File: config.mk
export PLATFORM = ihp-sg13g2
export DESIGN_NAME = matrix_max_scan
export DESIGN_NICKNAME = d
export VERILOG_FILES = /design/src/rtl/matrix_max_scan.sv
export SDC_FILE = /design/constraint.sdc
export NUM_CORES = 1
export LEC_CHECK = 0
export ABC_AREA = 0
export CAP_MARGIN = 30
export CORE_MARGIN = 22
export CORE_UTILIZATION = 45
export DETAILED_ROUTE_END_ITERATION = 10
export DONT_BUFFER_PORTS = 1
export PLACE_DENSITY = 0.71
export SLEW_MARGIN = 25
export SYNTH_ARGS = -nofsm -noshare
export SYNTH_HDL_FRONTEND = slang
export SYNTH_SLANG_ARGS = --single-unit
File: constraint.sdc
create_clock -name clk -period 1.34 [get_ports clk]
set_input_delay 0.268 -clock clk [delete_from_list [all_inputs] [get_ports clk]]
set_output_delay 0.268 -clock clk [all_outputs]
set_load 0.02 [all_outputs]
File: src/rtl/matrix_max_scan.sv
// Streams N_ELEM unsigned 32-bit elements and tracks the largest value and its arrival index,
// using an external registered comparator (A/B out, L/G/E flags back one cycle later).
module matrix_max_scan #(
  parameter int unsigned N_ELEM = 16,
  parameter int unsigned IDX_W  = ($clog2(N_ELEM) > 1) ? $clog2(N_ELEM) : 1
) (
  input  logic             clk,
  input  logic             rst_n,
  input  logic             start,
  input  logic             elem_valid,
  input  logic [31:0]      elem_data,
  output logic             elem_ready,
  output logic [31:0]      cmp_a,
  output logic [31:0]      cmp_b,
  input  logic             cmp_l,
  input  logic             cmp_g,
  input  logic             cmp_e,
  output logic [31:0]      max_val,
  output logic [IDX_W-1:0] max_idx,
  output logic             busy,
  output logic             done
);

  // One extra bit so count can reach N_ELEM without wrapping.
  localparam int unsigned CntW = IDX_W + 1;
  localparam logic [CntW-1:0] CntLast = CntW'(N_ELEM);
  localparam logic [CntW-1:0] CntOne  = CntW'(1);

  typedef enum logic [2:0] {
    StIdle,
    StLoad,
    StIssue,
    StCmp,
    StEval,
    StDone
  } state_e;

  state_e           state_q, state_d;
  logic [31:0]      max_val_q, max_val_d;
  logic [IDX_W-1:0] max_idx_q, max_idx_d;
  logic [31:0]      cand_q, cand_d;
  logic [IDX_W-1:0] cand_idx_q, cand_idx_d;
  logic [CntW-1:0]  count_q, count_d;
  logic             take_cand;

  always_ff @(posedge clk or negedge rst_n) begin
    if (!rst_n) begin
      state_q    <= StIdle;
      max_val_q  <= '0;
      max_idx_q  <= '0;
      cand_q     <= '0;
      cand_idx_q <= '0;
      count_q    <= '0;
    end else begin
      state_q    <= state_d;
      max_val_q  <= max_val_d;
      max_idx_q  <= max_idx_d;
      cand_q     <= cand_d;
      cand_idx_q <= cand_idx_d;
      count_q    <= count_d;
    end
  end

  // Only a clean "greater" result replaces the maximum; ties keep the earliest index.
  assign take_cand = cmp_g & ~cmp_l & ~cmp_e;

  always_comb begin
    state_d    = state_q;
    max_val_d  = max_val_q;
    max_idx_d  = max_idx_q;
    cand_d     = cand_q;
    cand_idx_d = cand_idx_q;
    count_d    = count_q;

    unique case (state_q)
      StIdle: begin
        if (start) begin
          state_d = StLoad;
        end
      end
      StLoad: begin
        if (elem_valid) begin
          max_val_d = elem_data;
          max_idx_d = '0;
          count_d   = CntOne;
          state_d   = (N_ELEM == 1) ? StDone : StIssue;
        end
      end
      StIssue: begin
        if (elem_valid) begin
          cand_d     = elem_data;
          cand_idx_d = count_q[IDX_W-1:0];
          count_d    = count_q + CntOne;
          state_d    = StCmp;
        end
      end
      StCmp: begin
        state_d = StEval;
      end
      StEval: begin
        if (take_cand) begin
          max_val_d = cand_q;
          max_idx_d = cand_idx_q;
        end
        state_d = (count_q == CntLast) ? StDone : StIssue;
      end
      StDone: begin
        state_d = StIdle;
      end
      default: begin
        state_d = StIdle;
      end
    endcase
  end

  always_comb begin
    elem_ready = (state_q == StLoad) || (state_q == StIssue);
    busy       = (state_q != StIdle);
    done       = (state_q == StDone);
  end

  assign cmp_a   = cand_q;
  assign cmp_b   = max_val_q;
  assign max_val = max_val_q;
  assign max_idx = max_idx_q;

endmodule

Word-level counts from Yosys, hierarchy flattened
Cells that the tools add are included.
{ "op_classes": {"n_addsub": 1, "eq_ne": 10, "n_mux": 14, "n_bitwise": 4, "reduce_logical": 9} }
{ "ops": {"columns": ["cell", "count"], "rows": [
  ["32-bit two-way mux", 2],
  ["32-bit one-hot mux with 2 select lines", 1],
  ["3-bit one-hot mux with 5 select lines", 1],
  ["3-bit two-way mux", 4],
  ["5-bit two-way mux", 2],
  ["5-bit one-hot mux with 2 select lines", 1],
  ["3-bit AND reduction", 3],
  ["4-bit two-way mux", 2],
  ["2-bit inequality test (second input constant)", 4],
  ["4-bit one-hot mux with 2 select lines", 1],
  ["3-bit by 2-bit == test with 1-bit output (second input constant)", 2],
  ["3-bit == test (second input constant)", 2],
  ["5-bit by 1-bit adder with 5-bit output (second input constant)", 1],
  ["5-bit == test (second input constant)", 1],
  ["2-bit nonzero test", 2],
  ["3-bit by 1-bit == test with 1-bit output (second input constant)", 1],
  ["3-bit zero test", 1],
  ["3-bit nonzero test", 1],
  ["1-bit AND", 2],
  ["1-bit inverter", 2],
  ["2-bit AND reduction", 1],
  ["1-bit logical OR", 1]
]} }
{ "word_totals": {"register_bits": 80, "input_bits": 39, "word_cells": 44} }

Logic depth before layout (Yosys ltp)
Gate-level depths: netlist (run 1).
{ "logic_depth": {"depth_word": 5, "mapped_depth": 7, "ltp_nobuf": 4} }

Worst setup path before layout (run 1)
OpenSTA, ideal clock, no wires.
{ "synth_timing": {"kind": "register -> register", "start": "reg state_q[0]", "end": "reg cand_q[10] (netlist: cmp_a[10])", "setup_ns": 0.122, "t_arrival_ns": 0.948, "t_required_ns": 1.218, "slack_ns": 0.269, "stages_incl_launch_ff": 7, "path_buffers": 3, "synth_period_minus_slack_ns": 1.071, "path_cell_list": "dfrbpq_1 > buf_2 > nand2b_1 > nor2_1 > buf_2 > buf_2 > mux2_1"} }
{ "synth_via": {"elab_chain_len": 2} }
{ "synth_rtl": {"columns": ["item", "line_no", "rtl"], "rows": [
  ["start, declared", "38", "state_e state_q, state_d;"],
  ["start signal, assigned", "48", "state_q <= StIdle;"],
  ["start signal, assigned", "55", "state_q <= state_d;"],
  ["3-bit by 2-bit == test with 1-bit output", "75", "unique case (state_q)"],
  ["2-bit AND reduction (no source line)", null, null],
  ["end signal, assigned", "58", "cand_q <= cand_d;"],
  ["end, declared", "41", "logic [31:0] cand_q, cand_d;"]
]} }
No other way between the ends.
A chain may end at the register's enable or synchronous reset.

Final worst setup path (run 1)
{ "layout_timing": {"start": "reg state_q[1]", "end": "out elem_ready"} }
{ "layout_via": {"elab_chain_len": 2} }
{ "layout_rtl": {"columns": ["item", "line_no", "rtl"], "rows": [
  ["3-bit by 1-bit == test with 1-bit output / 3-bit by 2-bit == test with 1-bit output (equally long branches)", "117", "elem_ready = (state_q == StLoad) || (state_q == StIssue);"],
  ["1-bit logical OR *", "117", null],
  ["end, declared", "12", "output logic elem_ready,"]
]} }
Mark *: on every way between the ends. The rest lies on a longest branch, timed or not.

==> impl_metrics.toml, run 1 <==
[outcome]
status = "complete, but fails checks"
violations = "fanout limit"

[logic_synthesis]
synth-seq-cells = 80
synthesis.area_um2 = 6790
syn_avg_cell_area_um2 = 23.1
syn_inst = 294
synth_seq_area_share_pct = 57.7
yosysWarnings = 1
synth_cell_types = 22
synth_nets = 333

[sta]
fin_crit_sh_pct = 93.3
max_freq_mhz = 800
drv_fanout = 1
clock_skew_ps = 1.69
slew_viol_final = 0
setup_viol = 0
finalHoldViolCount = 0
slew-limit-headroom_pct = 90.7
rsz0062_at_grt = "no"
min_period_ps = 1250
tightest_slew_ps = 234
tns_ps = 0

[clocking]
clkTransAtPathRegs_ps = 30
htree_levels = 4
cts_root_buffer = "buf_4"
cts.sinks = 80
clock_path_buffers = 2
ctsHoldBuffers = 0
cts_tree = "built"
cts_made_buffers = 17
insertion_delay_ps = 320

[finish]
drive_above_1_share_pct = 11.5
syn2layout_area_growth_pct = 3.05
layout_commonest_cell = "mux2_1"
antenna_cells = 0
final_cell_area_um2 = 7000
layout.nets = 327
final_cell_mix = "mux2_1, dfrbpq_1, buf_8"
n_fill_cell = 808

[route]
vias = 1973
routed_wl_um = 11500
wire_per_inst_um = 40.0
ant_nets = 0
route.detailed.drc = 0
drtIter0Drc = 62
viasPerCell = 6.90
drt_pre_antenna_iters = 4

[place]
dp.final_hpwl_um = 8620
port_buffers = 0
place_area_um2 = 6600
gp_congestion = 0.551

[floorplanning]
coreArea_um2 = 14800
die_area_um2 = 27800
io_pins = 142
start_util_pct = 45.9
num_rows = 32
n_tap_cell = 0
dieWidth_um = 167
dieHeight_um = 167

[grt]
grt-ovfl-total = 0
grt_pass1_wl_um = 17100
grt_antenna_before_repair = 0
grt_pass1_vias = 2132
grt_usage_pct = 5.65
grt_max_degree = 81

[setup_path]
slowest_stage = "dfrbpq_1"
path_delay_family = "buffers and inverters"
crit_arrival_ps = 980
cpPeakStageDelay_ps = 210
crit_fanout = 6
startpoint_type = "flip-flop"
cp-end-kind = "output pin"
critPathRequiredTime_ps = 1070
critical_path_buf_inv_count = 2
path_cells = "buf_1 -> inv_2 -> nand2_1 -> a21oi_2"
timing_worst_setup_path_type = "reg2out"

[hold_path]
hold_class = "in2async"

[pwr]
p_per_area_nw_per_um2 = 1350
vdd_drop_max_mv = 9.16
p_leak_uw = 0.537

[job]
maxCapViolCount = 0
power breakdown:
part / switching, µW / internal (µW)
combinational: 587 / 1060
clock: 590 / 897
sequential: 1530 / 4800
total: 2710 / 6760
final cells by class:
type	instances	area, µm²	area share (%)
clock buffer	17	392	5.60
inverter	5	29.0	0.415
multi-input combinational	162	2430	34.7
sequential	80	3920	56.0
timing repair buffer	22	229	3.27
timing repair:
action | 4_1_cts | 5_1_grt
setup buffers | 0 | 0
resized for setup | 1 | 1
setup endpoints to repair | 1 | 1
pin swaps | 0 | 0
final timing paths:
| kind | from | to | slack (ps) | depth (start not counted) |
|---|---|---|---|---|
| max in group asynchronous | rst_n | cmp_a[16]$_DFFE_PN0P_ | 1230 | 0 |
| min | rst_n | cmp_b[25]$_DFFE_PN0P_ | 50 | 0 |
| max | state_q[1]$_DFFE_PN0P_ | elem_ready | 90 | 4 |
| min in group clk | elem_data[11] | cmp_a[11]$_DFFE_PN0P_ | 70 | 1 |
| min reg2reg | count_q[4]$_DFFE_PN0P_ | count_q[4]$_DFFE_PN0P_ | 310 | 1 |
| max reg2reg | state_q[0]$_DFFE_PN0P_ | cmp_b[17]$_DFFE_PN0P_ | 110 | 6 |
cells by family after synthesis:
| group | synth area share [%] |
|---|---|
| AOI/OAI and AO/OA | 2.56 |
| buffers and inverters | 6.60 |
| DFF | 57.7 |
| muxes | 28.1 |
| and+or+nand+nor | 5.08 |
per-stage QoR:
| step | hold WS [ps] | instances | utilization, % | power [µW] | setup WS [ps] |
|---|---|---|---|---|---|
| after floorplan | 271 | 294 | - | 7710 | 269 |
| after global placement | 299 | 269 | 44.6 | 8010 | 119 |
| after detailed placement | 302 | 269 | 44.6 | 8060 | 112 |
| after CTS | 51.5 | 286 | 47.3 | 9570 | 28.7 |
| after global routing | 31.9 | 286 | 47.3 | 9910 | 10.9 |
| final | 46.9 | 286 | 47.3 | 9460 | 90.0 |
per-layer routing:
metal,share of wire [%],global-route usage [%],routed length [µm],vias to the layer above
Metal1,-,-,-,1049
Metal2,50,12.8,5740,912
Metal3,49,10.1,5670,12
Metal4,0.41,0.0162,47,0
Metal5,0,0,0,-
cell usage after synthesis:
cell type  instances  share of area (%)
buf_1             33                3.5
or2_1              2               0.27
a22oi_1            1               0.16
nand2b_2           1               0.21
or4_1              1               0.21
nor4_1             4               0.64
nor2_2             1               0.16
nand2_2            1               0.16
buf_8              3                1.0
and2_1             6               0.80
nand3_1            4               0.53
nand2_1            8               0.85
dfrbpq_1          80                 58
mux2_1           105                 28
nor2_1             4               0.43
nand2b_1           4               0.53
nor2b_1            2               0.27
buf_2              9                1.2
inv_1              5               0.40
a21oi_1            7               0.94
o21ai_1           11                1.5
buf_4              2               0.43
registers in the layout, indices dropped and copies added, names as in the netlist:
register / flops
max_idx: 4
cmp_b: 32
count_q: 5
cand_idx_q: 4
cmp_a: 32
state_q: 3
Note: power is estimated with default switching activity, not from simulation.
==> inputs of run 2 (changes only) <==
clock period = 1.54 ns   (was 1.34 ns; I/O delays follow)
==> run 2 against run 1 <==
The run still ends with fanout limit unresolved. Worst hold slack better by 33 ps. Sequential share of layout area is 0.48 points higher. Clock skew hardly changed. Design area is 0.86% lower. Clock power is 13% lower. First-iteration DRC count is 61% higher. Cell count is 0.35% lower. Via count is 0.46% higher. Utilization is 0.40 points lower. Critical path depth is 1 lower. Count of clock-buffer cells in the layout stayed put. Largest power group unchanged. Critical endpoint unchanged.
==> impl_metrics.toml, run 2 (synthesized netlist as in run 1, its figures left out) <==
[outcome]
status = "complete, but fails checks"
violations = "fanout limit"

[sta]
setup_viol = 0
slew_viol_final = 0
clock_skew_ps = 1.82
worst_slack_ps = 180
min_period_ps = 1360
finalHoldViolCount = 0
tns_ps = 0
rsz0062_at_grt = "no"
drv_fanout = 1
fin_crit_sh_pct = 88.3
hold_slack_ps = 80.2
max_freq_mhz = 735
slew-limit-headroom_pct = 91.0
tightest_slew_ps = 225

[setup_path]
crit_fanout = 7
path_delay_family = "compound AO/OA/AOI/OAI gates"
critical_path_buf_inv_count = 1
timing_worst_setup_path_type = "reg2out"
critPathRequiredTime_ps = 1230
slowest_stage = "a21oi_1"
crit_arrival_ps = 1050
path_cells = "buf_1 -> nand2b_1 -> a21oi_1"
cp-end-kind = "output pin"
cpPeakStageDelay_ps = 220
startpoint_type = "flip-flop"

[finish]
final_cell_mix = "mux2_1, dfrbpq_1, buf_8"
syn2layout_area_growth_pct = 2.16
drive_above_1_share_pct = 10.5
final-seq-area_um2 = 3920
multi_input_area_um2 = 2420
antenna_cells = 0
layout.nets = 326
layout_commonest_cell = "mux2_1"
n_fill_cell = 803
fin_util_pct = 46.9

[floorplanning]
dieWidth_um = 167
coreArea_um2 = 14800
n_tap_cell = 0
io_pins = 142
num_rows = 32
dieHeight_um = 167
die_area_um2 = 27800
start_util_pct = 45.9

[route]
drt_pre_antenna_iters = 4
drtIter0Drc = 100
wire_per_inst_um = 39.5
route.metal3.wl_um = 5620
ant_nets = 0
route.detailed.drc = 0
vias = 1982
routed_wl_um = 11300
wl_metal4_um = 71
top_layer_used = "Metal4"
wl_metal2_um = 5580
viasPerCell = 6.95

[pwr]
p_leak_uw = 0.541
p_per_area_nw_per_um2 = 1180
vdd_drop_max_mv = 11.5

[clocking]
clock_path_buffers = 2
clkTransAtPathRegs_ps = 30
cts_resized = 0
cts_root_buffer = "buf_4"
cts_tree = "built"
insertion_delay_ps = 330
htree_levels = 4
ctsHoldBuffers = 0
cts_made_buffers = 17
cts_setup_buffers = 0
cts.sinks = 80

[grt]
grt_usage_pct = 5.59
grt_antenna_before_repair = 0
grt-ovfl-total = 0
grt_pass1_vias = 2113
grt_pass1_wl_um = 16800
grt_max_degree = 81

[place]
pre_cts_ws_ps = 236
gp_congestion = 0.562
dp.final_hpwl_um = 8620
port_buffers = 0

[hold_path]
hold_class = "in2async"

[job]
maxCapViolCount = 0
-- run 2: metrics by stage --
stage | cells | power, µW | area [µm²]
floorplan | 294 | 6710 | 6790
global placement | 268 | 6930 | 6550
detailed placement | 268 | 6970 | 6550
CTS | 285 | 8280 | 6940
global route | 285 | 8560 | 6940
finish | 285 | 8170 | 6940
-- run 2: power breakdown --
group / internal [µW] / switching [µW]
clock network: 781 / 514
logic: 881 / 496
registers: 4180 / 1320
total: 5840 / 2330
-- run 2: per-layer routing --
| layer | GRT usage, % | vias up |
|---|---|---|
| Metal5 | 0 | - |
| Metal4 | 0.0162 | 0 |
| Metal3 | 9.78 | 17 |
| Metal2 | 12.9 | 914 |
| Metal1 | - | 1051 |
-- run 2: cell type report --
type                            count  share of cell area (%)
Sequential cell                    80                    56.5
Clock buffer                       17                    5.65
Multi-Input combinational cell    162                    34.9
Timing Repair Buffer               21                    2.54
Inverter                            5                   0.392
-- run 2: worst paths after layout --
check	from	endpoint	slack, ps	depth (start not counted)
min in group clk	elem_data[19]	cmp_a[19]$_DFFE_PN0P_	110	1
worst max-delay path	state_q[1]$_DFFE_PN0P_	elem_ready	180	3
max in group asynchronous	rst_n	cand_idx_q[0]$_DFFE_PN0P_	1390	0
worst min register to register	count_q[4]$_DFFE_PN0P_	count_q[4]$_DFFE_PN0P_	310	1
worst min-delay path	rst_n	cmp_a[25]$_DFFE_PN0P_	80	0
worst max register to register	state_q[1]$_DFFE_PN0P_	cmp_a[9]$_DFFE_PN0P_	260	6
==> inputs of run 3 (changes only) <==
CORE_MARGIN = 30   (was 22)
==> run 3 against run 2 <==
The run still ends with fanout limit unresolved. Cell count up 1.1%. Worst setup slack got worse by 45 ps. Maximum frequency fell by 3.2%. Power is 0.72% higher. Highest routed layer unchanged.
==> impl_metrics.toml, run 3 (synthesized netlist as in run 1, its figures left out) <==
[outcome]
status = "complete, but fails checks"
violations = "fanout limit"

[place]
place_area_um2 = 6570
port_buffers = 0
dp.final_hpwl_um = 9790
gp_congestion = 0.548
placed_cells = 271

[clocking]
cts.sinks = 80
clkTransAtPathRegs_ps = 30
cts_root_buffer = "buf_4"
cts_made_buffers = 17
clock_path_buffers = 2
cts_tree = "built"
cts_setup_buffers = 0
cts_resized = 0
htree_levels = 4
ctsHoldBuffers = 0
insertion_delay_ps = 330

[setup_path]
reg2regPathDepth = 6
critPathRequiredTime_ps = 1230
critical_path_buf_inv_count = 2
timing_worst_setup_path_type = "reg2out"
slowest_stage = "dfrbpq_1"
crit_arrival_ps = 1100
rrSetupSlack_ps = 140
path_cells = "buf_1 -> inv_1 -> nand2_1 -> a21oi_1"
cp-end-kind = "output pin"
startpoint_type = "flip-flop"
crit_fanout = 7
rr_endpoint = "cmp_a[13]$_DFFE_PN0P_"
r2r-start = "state_q[2]$_DFFE_PN0P_"
path_delay_family = "buffers and inverters"
cpPeakStageDelay_ps = 200

[route]
wire_per_inst_um = 44.5
routed_wl_um = 12800
drt_pre_antenna_iters = 4
route.metal3.wl_um = 6640
drtIter0Drc = 96
viasPerCell = 7.08
top_layer_used = "Metal4"
wl_metal4_um = 36
route.detailed.drc = 0
vias = 2039
ant_nets = 0
wl_metal2_um = 6150

[pwr]
p_leak_uw = 0.540
vdd_drop_max_mv = 9.41
p_per_area_nw_per_um2 = 1180
fin_total_pwr_uw = 8230

[job]
maxCapViolCount = 0

[hold_path]
hold_class = "in2async"

[grt]
grt_antenna_before_repair = 0
grt-ovfl-total = 0
grt_usage_pct = 5.20
grt_pass1_wl_um = 18600
grt_pass1_vias = 2245
grt_max_degree = 81

[sta]
finalHoldViolCount = 0
hold_slack_ps = 83.4
rsz0062_at_grt = "no"
fin_crit_sh_pct = 91.2
tightest_slew_ps = 432
tns_ps = 0
drv_fanout = 1
setup_viol = 0
clock_skew_ps = 2.99
min_period_ps = 1400
slew-limit-headroom_pct = 82.8
slew_viol_final = 0
max_freq_mhz = 712

[finish]
syn2layout_area_growth_pct = 2.51
final_cell_mix = "mux2_1, dfrbpq_1, buf_8, buf_1, o21ai_1"
layout.cells.non_filler = 288
antenna_cells = 0
layout.nets = 329
layout_commonest_cell = "mux2_1"
drive_above_1_share_pct = 9.72
final_cell_area_um2 = 6960

[floorplanning]
dieHeight_um = 183
start_util_pct = 45.9
coreArea_um2 = 14800
dieWidth_um = 183
n_tap_cell = 0
num_rows = 32
io_pins = 142
die_area_um2 = 33400
## run 3: changes by cell type in the layout (fill, tap and decap cells not counted), sizes merged
cell  delta
buf      +3
## run 3: layout make-up
class                      instances  area, µm²
fill                             807       7840
sequential                        80       3920
multi-input combinational        162       2420
clock buffer                      17        392
timing repair buffer              24        200
inverter                           5       27.2
## run 3: stage by stage
step                      utilization [%]  setup slack (ps)
final                                47.0               135
after CTS                            47.0               116
after global routing                 47.0              4.49
after global placement               44.4               111
after floorplan                         -               464
after detailed placement             44.4              98.2
## run 3: worst reg2reg max path, stage delays in order, from the launching register on
cell and delay [ps]:
dfrbpq_1 210, buf_1 130, nand2b_2 200, nor2_1 100, buf_2 170, buf_1 250
mux2_1 210
## run 3: worst max-delay path by stage
| stage | from | depth (start not counted) | end |
|---|---|---|---|
| after floorplan | elem_valid | 6 | cmp_b[0]$_DFFE_PN0P_ |
| after global placement | cmp_l | 5 | max_idx[1]$_DFFE_PN0P_ |
| after detailed placement | cmp_l | 5 | max_idx[1]$_DFFE_PN0P_ |
| after CTS | state_q[0]$_DFFE_PN0P_ | 5 | max_idx[1]$_DFFE_PN0P_ |
| after global routing | state_q[2]$_DFFE_PN0P_ | 6 | cmp_a[22]$_DFFE_PN0P_ |
| final | state_q[1]$_DFFE_PN0P_ | 4 | elem_ready |
## run 3: report_power, final
group	switching (µW)	internal [µW]	total, µW
logic	514	887	1400
clock network	520	782	1300
registers	1350	4180	5530
## run 3: routing by layer
metal   vias to the layer above  global-route usage, %
Metal1                     1047                      -
Metal2                      975                   11.4
Metal3                       17                   9.53
Metal4                        0                 0.0530
Metal5                        -                      0
